--- src/rtl/atm_session_ctrl.sv ---
// ATM session sequencer: card insert -> PIN -> auth -> menu -> op -> eject, with PIN lockout and idle timeout.
// Build option ATM_LOCKOUT_MEM_EN remembers the last locked account so re-inserting it goes straight to LOCKED.
module atm_session_ctrl #(
  parameter int TIMEOUT_CYCLES = 100,
  parameter int MAX_PIN_TRIES  = 3,
  parameter int ACC_W          = 12,
  parameter int PIN_W          = 4
) (
  input  logic             clk,
  input  logic             rst_n,
  input  logic             card_in,
  input  logic [ACC_W-1:0] acc_number,
  input  logic [PIN_W-1:0] pin,
  input  logic             pin_valid,
  input  logic [2:0]       menu_option,
  input  logic             menu_valid,
  output logic             lookup_req,
  output logic [ACC_W-1:0] lookup_acc,
  output logic [PIN_W-1:0] lookup_pin,
  input  logic             lookup_ack,
  input  logic             lookup_pass,
  output logic             op_req,
  output logic [2:0]       op_code,
  input  logic             op_ack,
  output logic             session_active,
  output logic             locked,
  output logic             timeout_evt,
  output logic             card_eject,
  output logic [2:0]       state
);

  typedef enum logic [2:0] {
    S_IDLE    = 3'd0,
    S_GET_PIN = 3'd1,
    S_AUTH    = 3'd2,
    S_MENU    = 3'd3,
    S_EXEC    = 3'd4,
    S_EJECT   = 3'd5,
    S_LOCKED  = 3'd6
  } state_e;

  localparam int TMR_W = (TIMEOUT_CYCLES > 2) ? $clog2(TIMEOUT_CYCLES) : 1;
  localparam logic [TMR_W-1:0] TMR_LAST = TMR_W'(TIMEOUT_CYCLES - 1);
  localparam logic [2:0]       TRIES_MAX = 3'(MAX_PIN_TRIES);

  state_e           state_q;
  logic             card_in_q;
  logic [TMR_W-1:0] timer_q;
  logic [TMR_W-1:0] timer_d;
  logic [2:0]       tries_q;
  logic [2:0]       tries_d;
  logic             lookup_req_q;
  logic [ACC_W-1:0] lookup_acc_q;
  logic [PIN_W-1:0] lookup_pin_q;
  logic             op_req_q;
  logic [2:0]       op_code_q;
  logic             session_active_q;
  logic             locked_q;
  logic             timeout_evt_q;
  logic             card_eject_q;

  logic card_rise;
  logic tmr_exp;
  logic menu_is_op;
  logic lock_hit;

  assign card_rise  = card_in & ~card_in_q;
  assign tmr_exp    = (timer_q == TMR_LAST);
  assign menu_is_op = (menu_option >= 3'd3);
  assign timer_d    = timer_q + TMR_W'(1);
  assign tries_d    = tries_q + 3'd1;

`ifdef ATM_LOCKOUT_MEM_EN
  logic [ACC_W-1:0] lock_acc_q;
  logic             lock_vld_q;

  assign lock_hit = lock_vld_q && (acc_number == lock_acc_q);

  // Remembers the account that exhausted its PIN tries; only reset forgets it.
  always_ff @(posedge clk or negedge rst_n) begin
    if (!rst_n) begin
      lock_acc_q <= '0;
      lock_vld_q <= 1'b0;
    end else if (state_q == S_AUTH && lookup_ack && !lookup_pass && tries_d == TRIES_MAX) begin
      lock_acc_q <= lookup_acc_q;
      lock_vld_q <= 1'b1;
    end
  end
`else
  assign lock_hit = 1'b0;
`endif

  always_ff @(posedge clk or negedge rst_n) begin
    if (!rst_n) begin
      state_q          <= S_IDLE;
      card_in_q        <= 1'b0;
      timer_q          <= '0;
      tries_q          <= '0;
      lookup_req_q     <= 1'b0;
      lookup_acc_q     <= '0;
      lookup_pin_q     <= '0;
      op_req_q         <= 1'b0;
      op_code_q        <= '0;
      session_active_q <= 1'b0;
      locked_q         <= 1'b0;
      timeout_evt_q    <= 1'b0;
      card_eject_q     <= 1'b0;
    end else begin
      card_in_q     <= card_in;
      timeout_evt_q <= 1'b0;
      card_eject_q  <= 1'b0;

      unique case (state_q)
        S_IDLE: begin
          tries_q <= '0;
          if (card_rise) begin
            lookup_acc_q <= acc_number;
            timer_q      <= '0;
            if (lock_hit) begin
              state_q      <= S_LOCKED;
              locked_q     <= 1'b1;
              card_eject_q <= 1'b1;
            end else begin
              state_q <= S_GET_PIN;
            end
          end
        end

        // A pin strobe beats a simultaneous timer expiry; card removal beats both.
        S_GET_PIN: begin
          if (!card_in) begin
            state_q <= S_IDLE;
          end else if (pin_valid) begin
            lookup_pin_q <= pin;
            lookup_req_q <= 1'b1;
            timer_q      <= '0;
            state_q      <= S_AUTH;
          end else if (tmr_exp) begin
            timeout_evt_q <= 1'b1;
            card_eject_q  <= 1'b1;
            state_q       <= S_EJECT;
          end else begin
            timer_q <= timer_d;
          end
        end

        S_AUTH: begin
          if (lookup_ack) begin
            lookup_req_q <= 1'b0;
            timer_q      <= '0;
            if (lookup_pass) begin
              tries_q <= '0;
              if (!card_in) begin
                state_q <= S_IDLE;
              end else begin
                state_q          <= S_MENU;
                session_active_q <= 1'b1;
              end
            end else begin
              tries_q <= tries_d;
              if (tries_d == TRIES_MAX) begin
                state_q      <= S_LOCKED;
                locked_q     <= 1'b1;
                card_eject_q <= 1'b1;
              end else if (!card_in) begin
                state_q <= S_IDLE;
              end else begin
                state_q <= S_GET_PIN;
              end
            end
          end
        end

        // Options 1 and 2 are ignored apart from restarting the idle timer.
        S_MENU: begin
          if (!card_in) begin
            state_q          <= S_IDLE;
            session_active_q <= 1'b0;
          end else if (menu_valid) begin
            timer_q <= '0;
            if (menu_is_op) begin
              op_code_q <= menu_option;
              op_req_q  <= 1'b1;
              state_q   <= S_EXEC;
            end else if (menu_option == 3'd0) begin
              card_eject_q     <= 1'b1;
              session_active_q <= 1'b0;
              state_q          <= S_EJECT;
            end
          end else if (tmr_exp) begin
            timeout_evt_q    <= 1'b1;
            card_eject_q     <= 1'b1;
            session_active_q <= 1'b0;
            state_q          <= S_EJECT;
          end else begin
            timer_q <= timer_d;
          end
        end

        // The datapath handshake always completes, even if the card was pulled mid-operation.
        S_EXEC: begin
          if (op_ack) begin
            op_req_q <= 1'b0;
            timer_q  <= '0;
            if (!card_in) begin
              state_q          <= S_IDLE;
              session_active_q <= 1'b0;
            end else begin
              state_q <= S_MENU;
            end
          end
        end

        S_EJECT: begin
          if (!card_in) begin
            state_q <= S_IDLE;
          end
        end

        S_LOCKED: begin
          if (!card_in) begin
            state_q  <= S_IDLE;
            locked_q <= 1'b0;
          end
        end

        default: begin
          state_q          <= S_IDLE;
          lookup_req_q     <= 1'b0;
          op_req_q         <= 1'b0;
          session_active_q <= 1'b0;
          locked_q         <= 1'b0;
        end
      endcase
    end
  end

  assign state          = state_q;
  assign lookup_req     = lookup_req_q;
  assign lookup_acc     = lookup_acc_q;
  assign lookup_pin     = lookup_pin_q;
  assign op_req         = op_req_q;
  assign op_code        = op_code_q;
  assign session_active = session_active_q;
  assign locked         = locked_q;
  assign timeout_evt    = timeout_evt_q;
  assign card_eject     = card_eject_q;

endmodule

--- config.mk ---
export PLATFORM = ihp-sg13g2
export DESIGN_NAME = atm_session_ctrl
export DESIGN_NICKNAME = d
export VERILOG_FILES = /design/src/rtl/atm_session_ctrl.sv
export SDC_FILE = /design/constraint.sdc
export NUM_CORES = 1
export LEC_CHECK = 0
export ABC_AREA = 1
export BUFFER_PORTS_ARGS = -buffer_cell sg13g2_buf_2
export CAP_MARGIN = 20
export CORE_UTILIZATION = 55
export CTS_CLUSTER_SIZE = 4
export DETAILED_ROUTE_END_ITERATION = 8
export GPL_TIMING_DRIVEN = 0
export HOLD_SLACK_MARGIN = 0.03
export PLACE_DENSITY = 0.83
export SKIP_CTS_REPAIR_TIMING = 1
export SLEW_MARGIN = 5
export SYNTH_ARGS = -nofsm -noshare
export SYNTH_HDL_FRONTEND = slang
export SYNTH_SLANG_ARGS = --single-unit
--- constraint.sdc ---
create_clock -name clk -period 1.6 [get_ports clk]
set_input_delay 0.16 -clock clk [delete_from_list [all_inputs] [get_ports clk]]
set_output_delay 0.16 -clock clk [all_outputs]
set_load 0.01 [all_outputs]
==> Word level (Yosys, flattened, before mapping) <==
Cells that the tools add are included.
{ "word_totals": {"ram_bits": 0, "input_bits": 27, "mem_bits_ro": 0, "n_memories": 0, "output_inout_bits": 28, "latch_bits": 0, "elab_cells": 134, "register_bits": 39} }
{ "op_classes": {"order_cmp": 1, "n_bitwise": 6, "n_shift": 0, "n_reduce_logical": 19, "n_mul": 0, "addsub": 2, "mux": 66, "n_eq_ne": 27, "div_mod_pow": 0} }
{ "op_table": {"columns": ["op", "n"], "rows": [
  ["7-bit 2-to-1 mux", 8],
  ["3-bit 2-to-1 mux", 15],
  ["7-bit one-hot mux with 5 select lines", 1],
  ["1-bit 2-to-1 mux", 33],
  ["2-bit != test, second input constant", 15],
  ["3-bit one-hot mux with 6 select lines", 1],
  ["5-bit AND reduction", 3],
  ["5-bit OR reduction", 3],
  ["4-bit != test, second input constant", 3],
  ["1-bit one-hot mux with 3 select lines", 4],
  ["3-bit by 2-bit equality test with 1-bit output, second input constant", 3],
  ["3-bit equality test, second input constant", 3],
  ["9-bit AND reduction", 1],
  ["4-bit AND reduction", 2],
  ["7-bit by 1-bit adder with 7-bit output, second input constant", 1],
  ["7-bit equality test, second input constant", 1],
  ["3-bit logical NOT", 2],
  ["3-bit one-hot mux with 2 select lines", 1],
  ["6-bit AND reduction", 1],
  ["5-bit != test, second input constant", 1],
  ["1-bit inverter", 5],
  ["5-bit nonzero test", 1],
  ["1-bit one-hot mux with 4 select lines", 1],
  ["2-bit AND reduction", 2],
  ["other kinds (10)", 10]
]} }

==> Depth between registers and ports, before layout <==
Gate-level depths: netlist of the first run.
{ "logic_depth": {"depth_word": 6, "depth_mapped": 10, "depth_no_buf": 10} }

==> Least setup slack after synthesis of the first run <==
OpenSTA, ideal clock, no wires.
{ "synth_timing": {"path_type": "reg2reg", "startpoint": "reg state_q[0], in the netlist state[0]", "endpoint": "reg lookup_pin_q[0], in the netlist lookup_pin[0]", "arrival_time_ps": 925, "path_buffers": 0, "synth_period_minus_slack_ps": 1046, "setup_ps": 122, "path_slack_ps": 554, "required_time_ps": 1478, "stages_incl_launch_ff": 6, "path_cell_list": "dfrbpq_1 -> inv_1 -> nor2_2 -> nand2_2 -> nor3_2 -> mux2_1"} }
{ "synth_between": {"elab_chain_cells": 2} }
{ "synth_lines": {"columns": ["element", "line_no", "rtl"], "rows": [
  ["start: declaration", "46", "state_e state_q;"],
  ["start signal: assignment", "95", "state_q <= S_IDLE;"],
  ["start signal: assignment", "120", "state_q <= S_LOCKED;"],
  ["start signal: assignment", "124", "state_q <= S_GET_PIN;"],
  ["3-bit by 1-bit equality test with 1-bit output", "113", "unique case (state_q)"],
  ["3-bit AND reduction (no line)", null, null],
  ["end signal: assignment", "134", "lookup_pin_q <= pin;"],
  ["end: declaration", "54", "logic [PIN_W-1:0] lookup_pin_q;"]
]} }
Every way passes these cells.
A chain may end at the register's enable or synchronous reset.

==> Final worst setup path of the first run <==
{ "layout_timing": {"startpoint": "reg state_q[0], in the netlist state[0]", "endpoint": "reg lookup_acc_q[7], in the netlist lookup_acc[7]"} }
{ "layout_between": {"elab_chain_cells": 2} }
{ "layout_lines": {"columns": ["element", "line_no", "rtl"], "rows": [
  ["3-bit logical NOT", "113", null],
  ["2-bit AND reduction (no line)", null, null],
  ["end signal: assignment", "117", "lookup_acc_q <= acc_number;"],
  ["end: declaration", "53", "logic [ACC_W-1:0] lookup_acc_q;"]
]} }
Every way passes these cells.

==> results of run 1 <==
## critical path, delay by kind of cell, from the launching register on
kind,cells,cell delay [ns]
flops,1,0.19
buf+inv,4,0.57
simple gates,3,0.36
mux,1,0.18
## routing by layer
metal / wire length (um) / up-vias / GRT usage (%)
Metal5: 0 / - / 0
Metal4: 156 / 0 / 0
Metal3: 2643 / 34 / 10.23
Metal2: 3843 / 737 / 18.67
Metal1: - / 921 / -
## sequential cells by signal, indices dropped and copies added (netlist names)
register        cells
timer_q             7
lookup_pin          4
card_eject          1
lookup_acc         12
op_req              1
card_in_q           1
state               3
lookup_req          1
timeout_evt         1
op_code             3
session_active      1
locked              1
tries_q             3
## worst paths after layout
kind / to / slack (ns) / cells after the start
min in group asynchronous: lookup_acc[8]$_DFFE_PN0P_ / 0.25 / 2
min: lookup_acc[11]$_DFFE_PN0P_ / 0.13 / 2
max reg2reg: lookup_acc[7]$_DFFE_PN0P_ / 0.19 / 8
min reg2reg: locked$_DFFE_PN0P_ / 0.29 / 2
max: lookup_acc[7]$_DFFE_PN0P_ / 0.19 / 8
max in group asynchronous: lookup_pin[1]$_DFFE_PN0P_ / 0.78 / 4
## metrics by stage
| step | setup slack (ns) | util, % | total power, W | hold WS [ns] | area (um2) |
|---|---|---|---|---|---|
| finish | 0.1869 | 68.15 | 0.003341 | 0.1324 | 4414 |
| global route | 0.07427 | 68.15 | 0.003527 | 0.1054 | 4414 |
| CTS | 0.2022 | 67.90 | 0.003368 | 0.03762 | 4398 |
| detailed placement | 0.2289 | 65.80 | 0.002946 | 0.2772 | 4262 |
| global placement | 0.3996 | 64.79 | 0.002904 | 0.2738 | 4197 |
| floorplan | 0.5536 | - | 0.002528 | 0.1922 | 3707 |
## synth_stat cells
cell | instances | area, um2
a21o_1 | 2 | 25.40
a21oi_1 | 12 | 108.9
a22oi_1 | 1 | 10.85
and2_1 | 2 | 18.14
buf_2 | 1 | 9.072
buf_4 | 1 | 14.52
buf_8 | 2 | 47.17
dfrbpq_1 | 39 | 1911
inv_1 | 17 | 92.53
inv_2 | 1 | 7.258
inv_4 | 1 | 10.89
mux2_1 | 19 | 344.7
nand2_1 | 39 | 283.0
nand2_2 | 8 | 87.09
nand2b_1 | 6 | 54.43
nand2b_2 | 1 | 14.52
nand3_1 | 16 | 145.2
nor2_1 | 26 | 188.7
nor2_2 | 6 | 65.32
nor2b_1 | 2 | 18.14
nor2b_2 | 2 | 25.40
nor3_1 | 8 | 72.58
nor3_2 | 2 | 32.66
o21ai_1 | 10 | 90.72
xnor2_1 | 2 | 29.03
## report_power, final
part / internal, W / switching, W / total [W]
registers: 0.00178 / 0.000113 / 0.00189
clock network: 0.000208 / 0.000205 / 0.000413
logic: 0.000489 / 0.000545 / 0.00103
total: 0.00248 / 0.000864 / 0.00334
## cell families after synthesis
family,Yosys count
AO/OA/AOI/OAI,25
XOR/XNOR,2
buffers and inverters,23
flip-flops,39
multiplexers,19
AND/OR/NAND/NOR,118
## cell type report
class	instances	area share (%)
Sequential cell	39	43.28
Multi-Input combinational cell	164	36.58
Timing Repair Buffer	64	12.95
Clock buffer	9	2.959
Inverter	19	2.507
Buffer	4	1.603
Clock inverter	1	0.1233
## layout by cell type (no fill, tap or decap), drive strengths merged
| cell | count |
|---|---|
| a21oi | 12 |
| a21o | 2 |
| dlygate4sd3 | 1 |
| xnor2 | 2 |
| and2 | 2 |
| nand3 | 16 |
| inv | 20 |
| dfrbpq | 39 |
| mux2 | 19 |
| buf | 76 |
| nor2b | 4 |
| nand2b | 7 |
| nor3 | 10 |
| nand2 | 47 |
| a22oi | 1 |
| o21ai | 10 |
| nor2 | 32 |
==> results.md, run 1 <==
- Initial Utilization: between 50% and 60%
- Simple-gate share of the synthesized area: a little over a quarter
- Final ANT Viol Nets: 0
- CP Max Fanout: 8
- Worst r2r src: state[0]$_DFFE_PN0P_
- Post-DR wirelength/cell: 22.14 um
- Synth cell types: 25
- Slew HR: between 80 and 90%
- Remaining Overflow, GRT: 0
- Proportion of layout cells with a drive suffix above 1: roughly 30%
- Worst hold start: acc_number[11]
- CTS H-Tree Depth: 3
- Cells after Synth: around 230
- Post-synthesis compound-gate area fraction: between 6 and 7%
- Main combinational cell family by area after synthesis: simple AND/OR/NAND/NOR gates
- Crit-path cells: buf_1, inv_1, nand2_2, nor2_1, nand2_2, buf_4, buf_1, mux2_1
- Critical path's slowest cell: dfrbpq_1
- # fillers: ~330
- Achievable Freq: 0.7077 GHz
- Crit. Startpoint: state[0]$_DFFE_PN0P_
- Xor-xnor portion of the synthesized cell area: less than 1%
- Worst EP required: 1.70 ns
- Vias: 1692
- Latest clock arrival within the worst-skew pair: ~0.22 ns
- Largest net degree at the start of global routing: 9
- DP HPWL: 5415 um
- Die Ht: 117.1 um
- DR pass1 iterations: 4
- Fin. max-slew vios: 0
- Critical Path Source Type: flip-flop
- Initial antenna violation count: 0
- Mux contribution to synthesized area: 9.300%
- Worst-Margin Slew: between 0.2 and 0.3 ns
- Period utilization: around 88%
- # placed instances: 289
- RSZ-0062 raised after global routing: no
- CTS buffer count: 9
- Buffers on Ports: 54
- Outcome: completed
- Multi-input logic area: around 0.0016 mm2
- Setup_tns: 0 ns
- Syn Std Cell Area: between 0.003 and 0.004 mm2
- Mean Syn Cell Area: 16.40 um2
- Setup CP Type: reg -> reg
- Synth-to-Final Area Change: 19.09%
- Placement Rows: 21
- Antenna cells: 0
- Clock tree root buffer cell: buf_4
- Worst min path class: in -> reg
- I/O pins: 55
- Drt initial violations: roughly 60
- Vias per inst: between 5 and 6
- First-pass GRT wire length: approximately 11000 um
- Maxcap violations: 0
- Well Taps: 0
- Drt drc: 0
- Floorplan core area: 0.006477 mm2
- Vias in the first global route: roughly 1.7k
- Clock-pin slew on the worst setup and hold paths: around 0.040 ns
- Final setup vio count: 0
- Synthesis Warnings: 1
- Max-fanout violation count: 0
- Power per cell area: about 760 mW/mm2
- Fin crit period: between 1 and 1.5 ns
- Net count, final: ~330
- Fin. Hold Viols: 0
- Die area: 0.01371 mm2
- Crit path arrival time: between 1.5 and 2 ns
- CTS tree: built
- Total Wirelength: approximately 6600 um
- Clock buffer depth: 2
- Yosys reg bits: 39
- Syn Nets: ~250
- Peak supply drop: approximately 0.0052 V
- Clock Skew: about 0.0053 ns
- Fin cells: 300
- Leak: 155.0 nW
- Seq/Total Area, Yosys: between 50% and 60%
- Max stage delay on crit path: between 0.15 and 0.2 ns
- Chip width: roughly 120 um
- GRT Overall Usage: slightly below 7%
- Nature of the critical path endpoint: flip-flop
- Reg area: approximately 0.0019 mm2
- CTS sink cnt: 39
- GP Congestion: 0.5010
(Power assumes the default switching activity.)
==> inputs of run 2 (changes only) <==
--- a/config.mk
+++ b/config.mk
@@ -5,7 +5,6 @@
 export SDC_FILE = /design/constraint.sdc
 export NUM_CORES = 1
 export LEC_CHECK = 0
-export ABC_AREA = 1
 export BUFFER_PORTS_ARGS = -buffer_cell sg13g2_buf_2
 export CAP_MARGIN = 20
 export CORE_UTILIZATION = 55
@@ -13,7 +12,7 @@
 export DETAILED_ROUTE_END_ITERATION = 8
 export GPL_TIMING_DRIVEN = 0
 export HOLD_SLACK_MARGIN = 0.03
-export PLACE_DENSITY = 0.83
+export PLACE_DENSITY = 0.82
 export SKIP_CTS_REPAIR_TIMING = 1
 export SLEW_MARGIN = 5
 export SYNTH_ARGS = -nofsm -noshare
==> results.md, run 2 <==
- Chip width: 118.7 um (+1.4%)
- Final ANT Viol Nets: 0 (unchanged)
- Latest clock arrival within the worst-skew pair: 0.23 ns (about the same)
- Crit path arrival time: 1.55 ns (+0.04 ns)
- Worst r2r src: state[2]$_DFFE_PN0P_
- Worst R2R Path Depth: 7 (-1)
- Clock buffer depth: 2 (unchanged)
- Largest net degree at the start of global routing: 9 (unchanged)
- Reg area: 0.001911 mm2 (unchanged)
- Multi-input logic area: 0.001642 mm2 (+1.7%)
- CP Depth: 7 (-1)
- Main combinational cell family by area after synthesis: simple AND/OR/NAND/NOR gates
- CTS tree: built
- RSZ-0062 raised after global routing: no
- Synthesis Warnings: 1 (unchanged)
- Vias per inst: 6.034 (+7.0%)
- Antenna cells: 0 (unchanged)
- Crit path buffers/inverters: 5 (+1)
- Total Wirelength: 7154 um (+7.7%)
- Area leader, netlist: dfrbpq_1
- Fin crit period: 1.445 ns (+0.03147 ns)
- Vias: 1780 (+5.2%)
- GRT Overall Usage: 7.458% (+0.51 points)
- Setup_tns: 0 ns (unchanged)
- Crit. Startpoint: state[2]$_DFFE_PN0P_
- Hold path cells: 2 (unchanged)
- Most common cell after layout, fill and taps aside: buf_2
- Post-synthesis compound-gate area fraction: 12.19% (+5.8 points)
- Max stage delay on crit path: 0.23 ns (+0.04 ns)
- Seq/Total Area, Yosys: 49.58% (-2.0 points)
- Fin. max-slew vios: 0 (unchanged)
- Crit-path cells: buf_8, buf_8, buf_1, nor4_2, buf_2, buf_1, mux2_1
- Yosys reg bits: 39 (unchanged)
- CTS sink cnt: 39 (unchanged)
- Achievable Freq: 0.6923 GHz (-2.2%)
- Peak supply drop: 0.005587 V (+7.6%)
- Post-DR wirelength/cell: 24.25 um (+9.5%)
- Remaining Overflow, GRT: 0 (unchanged)
- Mean Syn Cell Area: 17.76 um2 (+8.3%)
- Most frequent cells in the layout: buf_2, dfrbpq_1, o21ai_1
- Cells after Synth: 217 (-4.0%)
- Outcome: completed
- Max reg flops: 12 (unchanged)
- Drt initial violations: 168 (+180%)
- Mux contribution to synthesized area: 9.887% (+0.59 points)
- Top cells by count, synth: dfrbpq_1, o21ai_1, mux2_1
- Slew HR: 84.48% (-5.2 points)
- Power per cell area: 743.2 mW/mm2 (-1.8%)
- Die area: 0.01409 mm2 (+2.8%)
- Worst-Margin Slew: 0.3892 ns (+0.1311 ns)
- Critical path's slowest cell: nor4_2
- Max-fanout violation count: 0 (unchanged)
- Placement Rows: 21 (unchanged)
- Synth cell types: 31 (+24%)
- Die Ht: 118.7 um (+1.4%)
- Syn Std Cell Area: 0.003854 mm2 (+4.0%)
- Synth-to-Final Area Change: 19.11% (about the same)
- Clock-pin slew on the worst setup and hold paths: 0.04 ns (about the same)
- # fillers: 322 (-0.92%)
- Proportion of layout cells with a drive suffix above 1: 28.14% (-1.2 points)
- CP Max Fanout: 8 (unchanged)
- Simple-gate share of the synthesized area: 20.15% (-7.0 points)
- Synth top area share: 49.58% (-2.0 points)
- Leak: 154.2 nW (-0.52%)
- Clock tree root buffer cell: buf_4
- Worst hold start: acc_number[10]
- CTS H-Tree Depth: 3 (unchanged)
- Nature of the critical path endpoint: flip-flop
- Fin. Hold Viols: 0 (unchanged)
- Xor-xnor portion of the synthesized cell area: 0.3767% (-0.41 points)
- Drt drc: 0 (unchanged)
- Floorplan core area: 0.006592 mm2 (+1.8%)
- Net count, final: 323 (-1.5%)
- Worst EP required: 1.71 ns (about the same)
- Syn Nets: 244 (-3.6%)
- Crit-path leading delay family: buffers and inverters
- DP HPWL: 5706 um (+5.4%)
- Critical Path Source Type: flip-flop
- Most frequent cell after synthesis: dfrbpq_1
- Setup CP Type: reg -> reg
- Vias in the first global route: 1860 (+9.2%)
- CTS buffer count: 9 (unchanged)
- Period utilization: 90.28% (+2.0 points)
- Worst min path class: in -> reg
- Top post-synthesis cells by area: dfrbpq_1, mux2_1, o21ai_1
- Buffers on Ports: 54 (unchanged)
- DR pass1 iterations: 4 (unchanged)
- Initial Utilization: 58.46% (+1.2 points)
- Clock Skew: 0.005743 ns (+0.0004163 ns)
- Well Taps: 0 (unchanged)
- First-pass GRT wire length: 11470 um (+9.2%)
- Maxcap violations: 0 (unchanged)
- I/O pins: 55 (unchanged)
- Final setup vio count: 0 (unchanged)
- GP Congestion: 0.4715 (-5.9%)
- Initial antenna violation count: 0 (unchanged)
- Layout Utilization: 69.64% (+1.5 points)
- Main synth FF type: dfrbpq_1
-- run 2: cell count changes in the layout (fill, tap and decap cells not counted), moves of 7 or more --
cell and change:
o21ai_1 +17, nor2_1 -12, nand2_1 -22, nor2b_1 +7, nand3_1 -9
-- run 2: routing by layer --
metal	wire (um)	share of wire (%)	global-route usage, %	up-vias
Metal4	241	3.4	0.1348	0
Metal1	-	-	-	946
Metal5	0	0	0	-
Metal3	2933	41	11.05	46
Metal2	3979	56	19.75	788
-- run 2: stage by stage --
stage,cells,setup WS [ns],hold slack (ns),power [W],instance area [um2]
finish,295,0.1555,0.1242,0.003411,4590
detailed placement,284,0.08411,0.2600,0.003015,4438
floorplan,217,0.5162,0.1922,0.002590,3854
CTS,294,0.1422,0.01915,0.003439,4574
global placement,271,0.4173,0.2589,0.002957,4344
global route,295,0.04752,0.09359,0.003594,4590
-- run 2: worst reg2reg max path, delay by kind of cell (launching register included) --
kind	cells	stage delay [ns]
buffers and inverters	5	0.68
muxes	1	0.22
DFF	1	0.19
and+or+nand+nor	1	0.24
-- run 2: final cells by class --
class	count	share of cell area [%]
buffer	13	5.257
sequential	39	41.62
timing repair buffer	68	13.08
clock inverter	1	0.1186
clock buffer	9	2.846
inverter	11	1.304
multi-input combinational	154	35.77
-- run 2: final timing paths --
path | slack [ns] | endpoint
worst max-delay path | 0.16 | lookup_acc[5]$_DFFE_PN0P_
worst min-delay path | 0.12 | lookup_acc[10]$_DFFE_PN0P_
worst max register to register | 0.16 | lookup_acc[5]$_DFFE_PN0P_
worst min register to register | 0.29 | op_code[1]$_DFFE_PN0P_
max in group asynchronous | 0.93 | timer_q[5]$_DFFE_PN0P_
min in group asynchronous | 0.23 | lookup_pin[3]$_DFFE_PN0P_
-- run 2: logic make-up (layout without fill, tap and decap cells) --
family / after synthesis / count (layout)
AO/OA/AOI/OAI: 48 / 48
XOR/XNOR: 1 / 1
buffers and inverters: 24 / 102
flip-flops: 39 / 39
multiplexers: 21 / 21
AND/OR/NAND/NOR: 84 / 84
-- run 2: report_power, final --
group,switching (W),internal [W]
clock network,0.000213,0.000208
registers,0.000116,0.00175
logic,0.000529,0.000599
==> inputs of run 3 (changes only) <==
--- a/config.mk
+++ b/config.mk
@@ -7,12 +7,12 @@
 export LEC_CHECK = 0
 export BUFFER_PORTS_ARGS = -buffer_cell sg13g2_buf_2
 export CAP_MARGIN = 20
-export CORE_UTILIZATION = 55
+export CORE_UTILIZATION = 49
 export CTS_CLUSTER_SIZE = 4
 export DETAILED_ROUTE_END_ITERATION = 8
 export GPL_TIMING_DRIVEN = 0
 export HOLD_SLACK_MARGIN = 0.03
-export PLACE_DENSITY = 0.82
+export PLACE_DENSITY = 0.78
 export SKIP_CTS_REPAIR_TIMING = 1
 export SLEW_MARGIN = 5
 export SYNTH_ARGS = -nofsm -noshare
==> constraint.sdc (replaced) <==
create_clock -name clk -period 1.2 [get_ports clk]
set_input_delay 0.12 -clock clk [delete_from_list [all_inputs] [get_ports clk]]
set_output_delay 0.12 -clock clk [all_outputs]
set_load 0.01 [all_outputs]
==> results.md, run 3 (synthesized netlist as in run 2, its figures left out) <==
- Worst EP required: 1.31 ns (-0.40 ns)
- Fin. max-slew vios: 0 (unchanged)
- CTS sink cnt: 39 (unchanged)
- RSZ-0062 raised after global routing: yes
- GP Congestion: 0.5402 (+15%)
- DP HPWL: 5850 um (+2.5%)
- Worst hold margin: 0.08238 ns (-0.04179 ns)
- Outcome: completed
- Latest clock arrival within the worst-skew pair: 0.23 ns (about the same)
- DR pass1 iterations: 6 (+2)
- Final Cell Area: 0.004981 mm2 (+8.5%)
- Worst r2r src: state[1]$_DFFE_PN0P_
- WHS Endpoint: lookup_acc[1]$_DFFE_PN0P_
- Max reg flops: 12 (unchanged)
- Reg area: 0.001920 mm2 (+0.48%)
- Well Taps: 0 (unchanged)
- Int Pwr: 0.003621 W (+42%)
- Post-DP Area: 0.004438 mm2 (unchanged)
- Clock Skew: 0.004497 ns (-0.001246 ns)
- Fin crit period: 1.193 ns (-0.2517 ns)
- Net Switching: 0.001237 W (+44%)
- Achievable Freq: 0.8383 GHz (+21%)
- Clock buffer depth: 2 (unchanged)
- First-pass GRT wire length: 11870 um (+3.5%)
- Worst R2R Path Depth: 8 (+1)
- Logic pwr share: 37.0% (+3.9 points)
- Remaining Overflow, GRT: 0 (unchanged)
- Clock tree root buffer cell: buf_4
- Fin cells: 317 (+7.5%)
- # fillers: 383 (+19%)
- Worst min path class: in -> reg
- Floorplan core area: 0.007679 mm2 (+16%)
- Total Wirelength: 7982 um (+12%)
- CTS H-Tree Depth: 3 (unchanged)
- PnR worst setup slack: 0.007119 ns (-0.1483 ns)
- Reg2reg setup slack: 0.007 ns (-0.15 ns)
- Vias: 1907 (+7.1%)
- Worst-Margin Slew: 0.2979 ns (-0.09131 ns)
- Setup CP Type: reg -> reg
- Drt initial violations: 153 (-8.9%)
- Leak: 206.7 nW (+34%)
- Max-fanout violation count: 0 (unchanged)
- Pre-CTS WS: -0.3217 ns (-0.4058 ns)
- Hold path cells: 2 (unchanged)
- Slew HR: 88.12% (+3.6 points)
- WL Metal2: 4033 um (+1.4%)
- Worst hold start: acc_number[1]
- Chip width: 123.7 um (+4.2%)
- Drt drc: 0 (unchanged)
- Final setup vio count: 0 (unchanged)
- Clock-pin slew on the worst setup and hold paths: 0.04 ns (about the same)
- Die Ht: 123.7 um (+4.2%)
- Critical Path Source Type: flip-flop
- Sw frac: 25.46% (+0.32 points)
- Placement Rows: 23 (+9.5%)
- # placed instances: 284 (unchanged)
- Most frequent cells in the layout: buf_2, dfrbpq_1, buf_1
- Layout Utilization: 64.86% (-4.8 points)
- Crit path arrival time: 1.30 ns (-0.25 ns)
- Nature of the critical path endpoint: flip-flop
- Proportion of layout cells with a drive suffix above 1: 31.23% (+3.1 points)
- Most common cell after layout, fill and taps aside: buf_2
- RR Endpoint: state[0]$_DFFE_PN0P_
- Maxcap violations: 0 (unchanged)
- Die area: 0.01530 mm2 (+8.6%)
- Initial antenna violation count: 0 (unchanged)
- Flop pwr share: 51.6% (-3.0 points)
- Multi-input logic area: 0.001677 mm2 (+2.1%)
- Post-DR wirelength/cell: 25.18 um (+3.8%)
- Clock share of power: 11.4% (-0.9 points)
- CP Max Fanout: 8 (unchanged)
- I/O pins: 55 (unchanged)
- Period utilization: 99.41% (+9.1 points)
- Vias per inst: 6.016 (-0.30%)
- DR top layer: Metal4
- Initial Utilization: 50.19% (-8.3 points)
- Metal4 wire length: 406 um (+68%)
- GRT Overall Usage: 6.875% (-0.58 points)
- Antenna cells: 0 (unchanged)
- Power per cell area: 975.4 mW/mm2 (+31%)
- Final ANT Viol Nets: 0 (unchanged)
- CTS buffer count: 9 (unchanged)
- Vias in the first global route: 1923 (+3.4%)
- Fin. Hold Viols: 0 (unchanged)
- Buffers on Ports: 54 (unchanged)
- WL Metal3: 3541 um (+21%)
- CTS tree: built
- Net count, final: 345 (+6.8%)
- Peak supply drop: 0.006574 V (+18%)
- Synth-to-Final Area Change: 29.24%
- Largest net degree at the start of global routing: 9 (unchanged)
-- run 3: cell count changes in the layout (fill, tap and decap cells not counted), sizes merged --
cell / delta
buf: +22
-- run 3: per-layer routing --
layer	global-route usage (%)	vias up
Metal1	-	993
Metal5	0	-
Metal3	11.21	69
Metal4	0.09225	0
Metal2	16.94	845
-- run 3: metrics by stage --
| step | setup TNS (ns) | power [W] |
|---|---|---|
| floorplan | 0 | 0.003453 |
| global placement | 0 | 0.003946 |
| detailed placement | -4.094 | 0.004021 |
| CTS | -4.125 | 0.004586 |
| global route | -0.4040 | 0.005109 |
| finish | 0 | 0.004858 |
-- run 3: power by group through the flow --
stage               Clock (W)  Sequential [W]  Combinational (W)
finish               0.000556         0.00251            0.00180
global route         0.000628         0.00254            0.00194
CTS                  0.000572         0.00248            0.00153
detailed placement          0         0.00250            0.00152
global placement            0         0.00249            0.00146
floorplan                   0         0.00256           0.000892
-- run 3: area by class of cell --
type,count,area share [%]
clock buffer,9,2.623
buffer,11,5.064
multi-input combinational,154,33.66
inverter,11,1.202
clock inverter,1,0.1093
timing repair buffer,92,18.80
sequential,39,38.54
-- run 3: worst max-delay path, stage by stage (launching register included) --
cell and delay (ns):
dfrbpq_2 0.20, buf_16 0.08, buf_16 0.07, buf_16 0.07, buf_1 0.07, nor4_1 0.19, a221oi_1 0.14, nand2_2 0.08
mux2_1 0.16
-- run 3: worst max-delay path by stage --
stage	startpoint	end	slack, ns	cells after the start
6_report	state[1]$_DFFE_PN0P_	state[0]$_DFFE_PN0P_	0.007	8
5_1_grt	state[1]$_DFFE_PN0P_	session_active$_DFFE_PN0P_	-0.07	9
4_1_cts	state[0]$_DFFE_PN0P_	lookup_acc[7]$_DFFE_PN0P_	-0.33	7
3_5_place_dp	card_in	lookup_acc[10]$_DFFE_PN0P_	-0.32	8
3_3_place_gp	tries_q[1]$_DFFE_PN0P_	state[2]$_DFFE_PN0P_	0.03	5
2_1_floorplan	state[1]$_DFFE_PN0P_	state[1]$_DFFE_PN0P_	0.12	6
